<file path="src/rtl/fetch_unit.sv">
// fetch_unit: PC generation and instruction fetch front end feeding the IF/ID
// register. Issues sequential word fetches over a valid/ready request channel,
// buffers in-order responses in a small FIFO, and flushes on EX redirects while
// discarding responses still in flight from the old path.
// Optional macro FETCH_PERF_CNT_EN adds a saturating starvation counter on
// perf_starve_count; without it the port is tied to zero.
module fetch_unit #(
    parameter int unsigned     XLEN            = 32,
    parameter logic [XLEN-1:0] RESET_PC        = '0,
    parameter int unsigned     FIFO_DEPTH      = 2,
    parameter int unsigned     MAX_OUTSTANDING = 2
) (
    input  logic            clock,
    input  logic            reset,
    output logic            imem_req_valid,
    input  logic            imem_req_ready,
    output logic [XLEN-1:0] imem_req_addr,
    input  logic            imem_rsp_valid,
    input  logic [31:0]     imem_rsp_data,
    input  logic            redirect_valid,
    input  logic [XLEN-1:0] redirect_pc,
    input  logic            pause,
    output logic            inst_valid,
    output logic [XLEN-1:0] pc_out,
    output logic [31:0]     inst_out,
    output logic [31:0]     perf_starve_count
);

    localparam int unsigned OW  = $clog2(MAX_OUTSTANDING + 1);
    localparam int unsigned PW  = $clog2(FIFO_DEPTH);
    localparam int unsigned CW  = $clog2(FIFO_DEPTH + 1);
    localparam logic [31:0] NOP = 32'h0000_0013;

    logic [XLEN-1:0] fetch_pc_q, fetch_pc_d;
    // Address of the next response that will be kept; advances only on kept
    // responses, so it always tracks the new path after a redirect.
    logic [XLEN-1:0] rsp_pc_q, rsp_pc_d;
    logic [OW-1:0]   outst_q, outst_d;
    logic [OW-1:0]   drop_q, drop_d;
    logic [PW-1:0]   rd_ptr_q, rd_ptr_d;
    logic [PW-1:0]   wr_ptr_q, wr_ptr_d;
    logic [CW-1:0]   count_q, count_d;
    logic [XLEN-1:0] fifo_pc_q   [FIFO_DEPTH];
    logic [31:0]     fifo_inst_q [FIFO_DEPTH];

    logic            credit_ok;
    logic            req_fire;
    logic            push;
    logic            pop;
    logic [XLEN-1:0] redirect_tgt;
    logic            unused_redirect_lsb;

    assign redirect_tgt        = {redirect_pc[XLEN-1:2], 2'b00};
    assign unused_redirect_lsb = ^redirect_pc[1:0];

    // Outstanding requests (including ones that will be dropped) hold FIFO
    // credit, which is what keeps the FIFO from ever overflowing.
    assign credit_ok = (32'(outst_q) < 32'(MAX_OUTSTANDING)) &&
                       ((32'(outst_q) + 32'(count_q)) < 32'(FIFO_DEPTH));

    assign imem_req_valid = ~reset & ~redirect_valid & credit_ok;
    assign imem_req_addr  = fetch_pc_q;
    assign req_fire       = imem_req_valid & imem_req_ready;

    assign push       = imem_rsp_valid & (drop_q == '0) & ~redirect_valid;
    assign inst_valid = (count_q != '0);
    assign pop        = inst_valid & ~pause & ~redirect_valid;

    assign pc_out   = inst_valid ? fifo_pc_q[rd_ptr_q]   : '0;
    assign inst_out = inst_valid ? fifo_inst_q[rd_ptr_q] : NOP;

    // Next-state for pc, credit counters and FIFO pointers; redirect wins.
    always_comb begin
        fetch_pc_d = fetch_pc_q;
        rsp_pc_d   = rsp_pc_q;
        drop_d     = drop_q;
        rd_ptr_d   = rd_ptr_q;
        wr_ptr_d   = wr_ptr_q;
        count_d    = count_q;
        outst_d    = outst_q + OW'(req_fire) - OW'(imem_rsp_valid);
        if (redirect_valid) begin
            fetch_pc_d = redirect_tgt;
            rsp_pc_d   = redirect_tgt;
            drop_d     = outst_q - OW'(imem_rsp_valid);
            rd_ptr_d   = '0;
            wr_ptr_d   = '0;
            count_d    = '0;
        end else begin
            if (req_fire) begin
                fetch_pc_d = fetch_pc_q + XLEN'(4);
            end
            if (imem_rsp_valid && (drop_q != '0)) begin
                drop_d = drop_q - OW'(1);
            end
            if (push) begin
                wr_ptr_d = wr_ptr_q + PW'(1);
                rsp_pc_d = rsp_pc_q + XLEN'(4);
            end
            if (pop) begin
                rd_ptr_d = rd_ptr_q + PW'(1);
            end
            count_d = count_q + CW'(push) - CW'(pop);
        end
    end

    // Control state registers with synchronous reset.
    always_ff @(posedge clock) begin
        if (reset) begin
            fetch_pc_q <= RESET_PC;
            rsp_pc_q   <= RESET_PC;
            outst_q    <= '0;
            drop_q     <= '0;
            rd_ptr_q   <= '0;
            wr_ptr_q   <= '0;
            count_q    <= '0;
        end else begin
            fetch_pc_q <= fetch_pc_d;
            rsp_pc_q   <= rsp_pc_d;
            outst_q    <= outst_d;
            drop_q     <= drop_d;
            rd_ptr_q   <= rd_ptr_d;
            wr_ptr_q   <= wr_ptr_d;
            count_q    <= count_d;
        end
    end

    // FIFO storage; validity is tracked by count_q so no reset is needed.
    always_ff @(posedge clock) begin
        if (push) begin
            fifo_pc_q[wr_ptr_q]   <= rsp_pc_q;
            fifo_inst_q[wr_ptr_q] <= imem_rsp_data;
        end
    end

`ifdef FETCH_PERF_CNT_EN
    logic [31:0] starve_q;

    // Count cycles where the decoder could accept but nothing is buffered.
    always_ff @(posedge clock) begin
        if (reset) begin
            starve_q <= '0;
        end else if (~pause & ~inst_valid & ~redirect_valid & (starve_q != '1)) begin
            starve_q <= starve_q + 32'd1;
        end
    end

    assign perf_starve_count = starve_q;
`else
    assign perf_starve_count = '0;
`endif

    a_no_overflow: assert property (@(posedge clock) disable iff (reset)
        !(imem_rsp_valid && (drop_q == '0) && (count_q == CW'(FIFO_DEPTH))));

    a_drop_le_outst: assert property (@(posedge clock) disable iff (reset)
        drop_q <= outst_q);

endmodule

</file>
<file path="config.mk">
export PLATFORM = ihp-sg13g2
export DESIGN_NAME = fetch_unit
export DESIGN_NICKNAME = d
export VERILOG_FILES = /design/src/rtl/fetch_unit.sv
export SDC_FILE = /design/constraint.sdc
export NUM_CORES = 1
export LEC_CHECK = 0
export ABC_AREA = 1
export BUFFER_PORTS_ARGS = -buffer_cell sg13g2_buf_2
export CAP_MARGIN = 0
export CORE_MARGIN = 17
export CORE_UTILIZATION = 24
export DETAILED_ROUTE_END_ITERATION = 8
export HOLD_SLACK_MARGIN = 0.12
export PLACE_DENSITY_LB_ADDON = 0.05
export REMOVE_ABC_BUFFERS = 1
export SETUP_SLACK_MARGIN = 0.5
export SLEW_MARGIN = 0
export SYNTH_ARGS = -nofsm -noshare
export SYNTH_HDL_FRONTEND = slang
export SYNTH_SLANG_ARGS = --single-unit
</file>
<file path="constraint.sdc">
create_clock -name clock -period 2.79 [get_ports clock]
set_input_delay 0.279 -clock clock [delete_from_list [all_inputs] [get_ports clock]]
set_output_delay 0.279 -clock clock [all_outputs]
set_load 0.02 [all_outputs]
</file>
* After elaboration in Yosys (flattened, before gate mapping) *
Memory sizes are Yosys's and may differ from the RTL's. A register that Yosys moved wholly into a read port is not among the register bits.
Cells that the tools add are included.
W data, S select, Z words.

storage, ports and cells
  output and inout bits = 130
  ROM bits = 0
  bits in latches = 0
  memories = 2
  bits in registers = 72
  logic and storage cells = 57
  memory bits (writable) = 128

memories
  name         words  bits a word  rd ports  clocked after Yosys merged registers in  write ports  line  RTL
  fifo_inst_q  2      32           1         1                                        1            44    logic [31:0] fifo_inst_q [FIFO_DEPTH];
  fifo_pc_q    2      32           1         1                                        1            43    logic [XLEN-1:0] fifo_pc_q [FIFO_DEPTH];

operators by class
  equality and inequality tests = 0
  bitwise operators = 10
  shift-type cells = 0
  order comparisons = 2
  mux-type cells = 14
  $mul = 0
  reduce and logical (&&, ||, !) cells = 9
  $add $sub $neg = 11
  div/mod/pow operators = 0

operators by type and width
  kind                     number
  $mux W32                 6
  $add A32 B3 Y32 const B  2
  $reduce_bool A2 Y1       5
  $and A1 B1 Y1            7
  $mux W1                  6
  $sub A2 B1 Y2            3
  $add A2 B1 Y2            2
  $mux W2                  2
  $add A2 B2 Y3            1
  $lt A3 B2 Y1 const B     1
  $not A1 Y1               3
  $add A1 B1 Y1 const B    2
  $logic_and A1 B1 Y1      2
  $logic_not A2 Y1         1
  $lt A2 B2 Y1 const B     1
  $reduce_or A2 Y1         1
  $sub A2 B1 Y2 const B    1

* Longest topological paths before layout *
Gate-level depths: netlist of run 1.

  word-level depth = 7
  mapped depth = 17

* Worst setup path after synthesis of run 1 *
Ideal clock, no wire load.

  kind = reg-to-reg
  from = register fetch_pc_q[2], in the netlist imem_req_addr[2]
  to = register fetch_pc_q[31], in the netlist imem_req_addr[31]
  cell stages (with the launch flop) = 18
  setup time = 0.124 ns
  data arrival time = 2.233 ns
  data required time = 2.666 ns
  buffers on the path = 1
  slack = 0.432 ns
  cell sequence = dfrbpq_1 -> nand3_1 -> nor2b_2 -> nand4_1 -> nor3_2 -> nand4_1 -> nor3_2 -> nand4_1 -> nor3_2 -> nand3_1 -> nor3_2 -> nand3_1 -> buf_4 -> nor3_2 -> nand2_2 -> nand2_1 -> nand3_1 -> a21oi_2

on the way
  longest elaborated chain between the ends = 3

RTL lines
  item                    line  RTL
  start, declared         34    logic [XLEN-1:0] fetch_pc_q, fetch_pc_d;
  start signal, assigned  117   fetch_pc_q <= fetch_pc_d;
  $add A32 B3 Y32         90    fetch_pc_d = fetch_pc_q + XLEN'(4);
  $mux W32                89    if (req_fire) begin
  $mux W32                81    if (redirect_valid) begin

No other way between the ends. The select of a mux whose other input is x is not followed.
A chain may end at the register's enable or synchronous reset.

* Worst setup path after layout of run 1 *
  from = register fetch_pc_q[3], in the netlist imem_req_addr[3]
  to = register fetch_pc_q[9], in the netlist imem_req_addr[9]

The elaborated chain is that of the path after synthesis.

==> impl_metrics.py, run 1 <==
metrics = {
    "worst_setup_path": {
        "crit_fanout": 2,
        "cp_num_buf_inv": 27,
        "cpMostUsedCell": "buf_1",
        "critPathRequiredTime_ns": 3.05,
        "start_kind": "flop",
        "max_stage_delay_ns": 0.19,
        "worstPathArrival_ns": 2.94,
        "cp-end-kind": "flop",
        "crit_slowest_cell": "dfrbpq_2",
        "critPathKind": "flop to flop",
        "critical-path-top-delay-family": "buffers and inverters",
    },
    "status": {
        "violations": "max-fanout violations",
        "status": "finished, violations left",
    },
    "synthesis": {
        "synth.ff_latch_count": 193,
        "synthSimpleGateAreaFrac_pct": 15.3,
        "syn_area_sq_um": 17800,
        "ys_types": 32,
        "netlist_instances": 1208,
        "synth_comb_area_leader": "compound AO/OA/AOI/OAI gates",
        "synth_top_area_cell": "dfrbpq_1",
        "synth_xor_area_share_pct": 0.899,
        "synth_compound_area_share_pct": 20.2,
        "netlist.area_leader.share_pct": 53.2,
        "syn_area_per_cell_sq_um": 14.7,
        "synth_area_leaders": "dfrbpq_1 53%, o21ai_1 10%, nand2_1 7.9%, a21oi_1 7.2%, inv_1 5.2%",
        "synth_mux_area_share_pct": 0.102,
        "ys_seq_area_share_pct": 53.2,
        "ys_warn_count": 1,
    },
    "routing": {
        "wl_metal4_um": 1140,
        "drtIter0Drc": 366,
        "first_pass_iters": 4,
        "viasPerCell": 5.06,
        "wl_metal2_um": 23800,
        "wl_per_cell_um": 25.1,
        "wl_um": 47700,
        "drc": 0,
        "wl_metal3_um": 22800,
        "vias": 9586,
        "postRouteAntennaNets": 0,
    },
    "grt": {
        "first_global_vias": 10500,
        "antenna_found_initial": 0,
        "grt_pass1_wl_um": 71900,
        "grt_max_degree": 17,
        "grtUsageTotal_pct": 6.69,
        "grt_overflow": 0,
    },
    "placement": {
        "io_buffers": 161,
        "dp_hpwl_um": 35100,
        "pre_cts_slack_ns": 0.0943,
        "gp_congestion": 0.503,
    },
    "clock_network": {
        "cts_root_buf": "buf_8",
        "path_clk_slew_ns": 0.03,
        "clock_sinks": 193,
        "tritoncts": "done",
        "clockBufferDepth": 3,
        "cts_made_buffers": 49,
        "htree_levels": 5,
        "clock_latency_ns": 0.38,
    },
    "floorplanning": {
        "fp.dieArea_sq_um": 93700,
        "dieHeight_um": 306,
        "coreArea_sq_um": 72900,
        "fp-row-count": 71,
        "taps": 0,
        "ioPinCount": 200,
        "fp.dieW_um": 306,
        "initial_utilization_pct": 24.4,
    },
    "timing": {
        "finalHoldViolations": 0,
        "setup_viol": 0,
        "finClkSkew_ns": 0.00517,
        "fmax_ghz": 0.373,
        "post-route-min-period_ns": 2.68,
        "slew_violations": 0,
        "finalWorstSetupSlack_ns": 0.106,
        "slew_headroom_pct": 87.7,
        "drv_fanout": 1,
        "min_period_over_period_pct": 96.2,
        "rsz0062_at_grt": "yes",
        "tightest_slew_ns": 0.309,
    },
    "finish": {
        "fillCellCount": 4975,
        "diodes": 0,
        "nNetsFinal": 1967,
        "drive_gt1_share_pct": 17.7,
        "synthToLayoutAreaGrowth_pct": 40.0,
        "final_cell_mix": "245 x buf_1, 230 x buf_2, 200 x o21ai_1",
        "fin_util_pct": 34.1,
        "layout_commonest_cell": "buf_1",
    },
    "min_path": {
        "hp-class": "primary input to flop",
    },
    "run": {
        "drv_cap": 0,
    },
    "power": {
        "powerDensity_nw_per_um2": 313,
        "total_power_mw": 7.79,
        "p_leak_nw": 3090,
        "irDropWorstVdd_mv": 5.68,
    },
}
[routing by layer]
metal / share of wire (%) / vias up / global-route usage [%]
Metal1: - / 5252 / -
Metal2: 50 / 4183 / 15.0
Metal3: 48 / 151 / 11.9
Metal4: 2.4 / 0 / 0.145
Metal5: 0 / - / 0
[kinds of logic after synthesis]
| group | count (synthesis) |
|---|---|
| AOI/OAI and AO/OA | 384 |
| and+or+nand+nor | 332 |
| buffers and inverters | 285 |
| DFF | 193 |
| xor gates and xnor gates | 11 |
| other | 2 |
| muxes | 1 |
[state kept, by name, indices dropped and copies added, names as in the netlist, named ones only]
| register | flops |
|---|---|
| count_q | 2 |
| drop_q | 2 |
| fifo_inst_q | 64 |
| fifo_pc_q | 60 |
| imem_req_addr | 30 |
| outst_q | 2 |
| rd_ptr_q | 1 |
| rsp_pc_q | 30 |
| wr_ptr_q | 1 |
[tightest hold or removal path, stage by stage]
cell      delay, ns
buf_2          0.06
nand2_1        0.07
a221oi_1       0.08
[area by class of cell]
type | instances | area, sq um | area share [%]
Sequential cell | 193 | 9460 | 38.1
Multi-Input combinational cell | 728 | 6590 | 26.5
Timing Repair Buffer | 526 | 4700 | 18.9
Tie cell | 229 | 1660 | 6.68
Clock buffer | 49 | 1500 | 6.05
Inverter | 170 | 938 | 3.77
Clock inverter | 1 | 5.44 | 0.0219
[Yosys cell counts (all sizes together)]
library cell / number
mux2: 1
and3: 1
tiehi: 1
buf: 115
dfrbpq: 193
xnor2: 9
nor3: 21
a21o: 1
nand3b: 2
a22oi: 33
nor4: 1
a21oi: 143
a221oi: 7
and2: 1
nor2b: 5
inv: 170
nor2: 36
o21ai: 200
nand2b: 11
nand3: 47
nand2: 195
tielo: 1
xor2: 2
nand4: 12
[per-stage QoR]
step                      setup TNS [ns]  hold slack (ns)  area (sq um)  std cells
after CTS                              0            0.121         24500       1868
after global placement                 0            0.281         21100       1616
after global routing              -0.482            0.126         24900       1896
after floorplan                  -119.57            0.268         18500       1320
after detailed placement               0            0.282         21100       1616
final                                  0            0.151         24900       1896
[power by group]
| group | internal, mW | switching, mW |
|---|---|---|
| Clock | 1.71 | 0.890 |
| Sequential | 4.35 | 0.130 |
| Combinational | 0.284 | 0.435 |
| Total | 6.33 | 1.46 |
[final timing paths]
path / from / end / slack [ns] / depth (start not counted)
hold / removal: redirect_pc[5] / rsp_pc_q[5] / 0.15 / 3
setup / recovery: imem_req_addr[3] / imem_req_addr[9] / 0.11 / 33
hold reg to reg: fifo_inst_q[0][9] / fifo_inst_q[0][9] / 0.29 / 2
setup reg to reg: imem_req_addr[3] / imem_req_addr[9] / 0.11 / 33
[timing repair]
item / 4_1_cts / 5_1_grt
hold endpoints to repair: 80 / 1
hold buffers: 42 / 1
pin swaps: 18 / 35
gates resized for setup: 13 / 71
setup buffers: 160 / 27
endpoints found under the setup margin: 13 / 41
(Power assumes the default switching activity.)
==> run 2, diff against run 1 <==
--- a/config.mk
+++ b/config.mk
@@ -5,11 +5,10 @@
 export SDC_FILE = /design/constraint.sdc
 export NUM_CORES = 1
 export LEC_CHECK = 0
-export ABC_AREA = 1
 export BUFFER_PORTS_ARGS = -buffer_cell sg13g2_buf_2
 export CAP_MARGIN = 0
 export CORE_MARGIN = 17
-export CORE_UTILIZATION = 24
+export CORE_UTILIZATION = 28
 export DETAILED_ROUTE_END_ITERATION = 8
 export HOLD_SLACK_MARGIN = 0.12
 export PLACE_DENSITY_LB_ADDON = 0.05
==> run 2 against run 1 <==
Sequential share of layout area increased by 2.6 points; cell area decreased by 6.5%; via count is 19% lower; combinational power rose by 9.7%; synthesized cell count shrank 17%; first-iteration DRC count down 33%; non-clock buffer count down 221; utilization increased by 2.6 points; the run still ends with max-fanout violations unresolved; setup slack improved by 0.69 ns; critical path depth shrank 27; clock skew fell by 0.0012 ns.
==> impl_metrics.py, run 2 <==
metrics = {
    "grt": {
        "metal3_usage_pct": 11.2,
        "antenna_found_initial": 0,
        "gr-usage-metal2_pct": 15.3,
        "grt_pass1_wl_um": 62000,
        "grt_use_metal4_pct": 0,
        "grt_max_degree": 17,
        "grt_overflow": 0,
        "grt-busiest-layer": "Metal2",
        "grtUsageTotal_pct": 6.52,
        "first_global_vias": 8546,
    },
    "worst_setup_path": {
        "crit_fanout": 8,
        "cp-end-kind": "output port",
        "start_kind": "flop",
        "critical-path-top-delay-family": "buffers and inverters",
        "worstPathArrival_ns": 1.72,
        "reg2reg_depth": 6,
        "regToRegEndpoint": "fifo_inst_q[1][25]",
        "cpMostUsedCell": "buf_1",
        "cp_num_buf_inv": 4,
        "reg2reg_slack_ns": 0.99,
        "max_stage_delay_ns": 0.26,
        "crit_slowest_cell": "nor2_1",
        "critPathRequiredTime_ns": 2.51,
        "path_cells": "nor2_1 -> buf_1 -> buf_1 -> buf_1 -> a21oi_1 -> buf_2",
        "r2r-start": "drop_q[0]",
        "critPathKind": "flop to output port",
    },
    "synthesis": {
        "netlist.area_leader.share_pct": 52.2,
        "ys_types": 34,
        "synth_common_cells": "193 x dfrbpq_1, 136 x mux2_1, 113 x a21oi_1, 102 x nand2_1, 82 x buf_1",
        "syn_area_sq_um": 18100,
        "synth_ff_type": "dfrbpq_1",
        "synth.ff_latch_count": 193,
        "netlist_instances": 1008,
        "synth_area_leaders": "dfrbpq_1 52%, mux2_1 14%, a21oi_1 5.7%, nand2_1 4.1%, nand2b_1 3.5%",
        "synth_most_common_cell": "dfrbpq_1",
        "ys_seq_area_share_pct": 52.2,
        "syn_area_per_cell_sq_um": 18.0,
        "ys_warn_count": 1,
        "synth_top_area_cell": "dfrbpq_1",
    },
    "finish": {
        "synthToLayoutAreaGrowth_pct": 28.4,
        "reg.largest.list": "fifo_inst_q x64, fifo_pc_q x60",
        "largest_reg_flops": 64,
        "final_cell_mix": "193 x dfrbpq_1, 193 x tiehi, 163 x buf_2",
        "diodes": 0,
        "fillCellCount": 4082,
        "drive_gt1_share_pct": 14.8,
        "regMostFlops": "fifo_inst_q",
        "multi_input_comb_area_sq_um": 7560,
        "register_area_sq_um": 9450,
        "nNetsFinal": 1542,
    },
    "routing": {
        "drc": 0,
        "drtIter0Drc": 244,
        "wl_per_cell_um": 28.2,
        "postRouteAntennaNets": 0,
        "viasPerCell": 5.28,
        "wl_um": 41500,
        "vias": 7770,
        "first_pass_iters": 4,
    },
    "min_path": {
        "min_path_cells": 4,
        "hold_end": "rsp_pc_q[6]",
        "hp-class": "primary input to flop",
        "min-delay-start": "redirect_pc[6]",
    },
    "floorplanning": {
        "ioPinCount": 200,
        "fp-row-count": 66,
        "initial_utilization_pct": 28.6,
        "coreArea_sq_um": 63300,
        "fp.dieArea_sq_um": 83200,
        "taps": 0,
        "fp.dieW_um": 288,
        "dieHeight_um": 288,
    },
    "placement": {
        "pre_cts_slack_ns": 0.732,
        "io_buffers": 161,
        "gp_congestion": 0.524,
        "dp_hpwl_um": 32300,
    },
    "timing": {
        "slew_violations": 0,
        "finClkSkew_ns": 0.00401,
        "slew_headroom_pct": 79.0,
        "finalWorstSetupSlack_ns": 0.792,
        "rsz0062_at_grt": "no",
        "min_period_over_period_pct": 71.6,
        "finalHoldViolations": 0,
        "drv_fanout": 1,
        "fmax_ghz": 0.500,
        "setup_viol": 0,
        "post-route-min-period_ns": 2.00,
        "tightest_slew_ns": 0.526,
    },
    "power": {
        "p_switching_mw": 1.41,
        "intPower_mw": 6.57,
        "seqPwrFrac_pct": 57.9,
        "combPwrFrac_pct": 9.9,
        "powerDensity_nw_per_um2": 343,
        "irDropWorstVdd_mv": 2.53,
        "switching_share_pct": 17.7,
        "total_power_mw": 7.99,
        "clock_power_share_pct": 32.2,
        "p_leak_nw": 2620,
    },
    "clock_network": {
        "clock_sinks": 193,
        "cts_root_buf": "buf_8",
        "path_clk_slew_ns": 0.03,
        "tritoncts": "done",
        "clock_latency_ns": 0.38,
        "cts_made_buffers": 49,
        "clockBufferDepth": 3,
        "htree_levels": 5,
    },
    "status": {
        "status": "finished, violations left",
        "violations": "max-fanout violations",
    },
    "run": {
        "drv_cap": 0,
    },
}
## run 2: cell types whose count changed in the layout (fill, tap and decap cells not counted), moves of 23 or more
cell | previous run | this run
nand2_1 | 185 | 102
nand2b_1 | 10 | 69
buf_1 | 245 | 90
o21ai_1 | 200 | 33
mux2_1 | 1 | 136
a21oi_1 | 136 | 113
buf_2 | 230 | 163
inv_1 | 164 | 18
## run 2: metal layers
metal / wire length (um) / up-vias
Metal5: 0 / -
Metal1: - / 4290
Metal3: 19400 / 30
Metal4: 274 / 0
Metal2: 21900 / 3450
## run 2: repair_timing
action / 4_1_cts / 5_1_grt
resized for setup: 0 / 0
endpoints found under the hold margin: 90 / 0
setup buffers: 0 / 0
hold buffers: 51 / 0
## run 2: cell type report
type                            count  share of cell area, %
Inverter                           17                  0.398
Clock buffer                       49                   6.47
Timing Repair Buffer              305                   12.8
Multi-Input combinational cell    677                   32.5
Tie cell                          229                   7.15
Clock inverter                      1                 0.0234
Sequential cell                   193                   40.7
## run 2: power by group through the flow
stage / combinational [mW] / sequential [mW] / clock, mW
5_1_grt: 0.881 / 4.67 / 2.76
3_5_place_dp: 0.748 / 4.67 / 0
2_1_floorplan: 0.565 / 4.61 / 0
4_1_cts: 0.800 / 4.63 / 2.64
3_3_place_gp: 0.745 / 4.66 / 0
6_report: 0.789 / 4.63 / 2.57
## run 2: kinds of logic after synthesis
logic type | after synthesis | share of synthesized area (%)
AOI/OAI and AO/OA | 170 | 8.94
other | 2 | 0.0801
DFF | 193 | 52.2
and+or+nand+nor | 339 | 16.6
buffers and inverters | 136 | 6.02
xor gates and xnor gates | 32 | 2.56
muxes | 136 | 13.6
## run 2: metrics by stage
stage / cell area, sq um / setup TNS, ns / std cells / hold slack, ns / utilization (%)
final: 23300 / 0 / 1471 / 0.153 / 36.7
after detailed placement: 20900 / 0 / 1370 / 0.310 / 33.0
after global routing: 23300 / 0 / 1471 / 0.134 / 36.7
after floorplan: 18800 / -73.50 / 1116 / 0.299 / -
after CTS: 23300 / 0 / 1471 / 0.124 / 36.7
after global placement: 20900 / 0 / 1370 / 0.309 / 33.0
## run 2: worst max path at each step
stage / from / to / depth (start not counted)
2_1_floorplan: imem_rsp_valid / fifo_inst_q[0][0] / 4
3_3_place_gp: imem_rsp_valid / fifo_inst_q[1][6] / 7
3_5_place_dp: imem_rsp_valid / fifo_inst_q[1][6] / 7
4_1_cts: count_q[1] / inst_out[18] / 6
5_1_grt: count_q[1] / inst_out[18] / 6
6_report: count_q[1] / inst_out[18] / 6
## run 2: worst min-delay path, stage by stage
cell,delay [ns]
buf_2,0.07
and2_1,0.07
a21oi_1,0.04
nor2_1,0.03
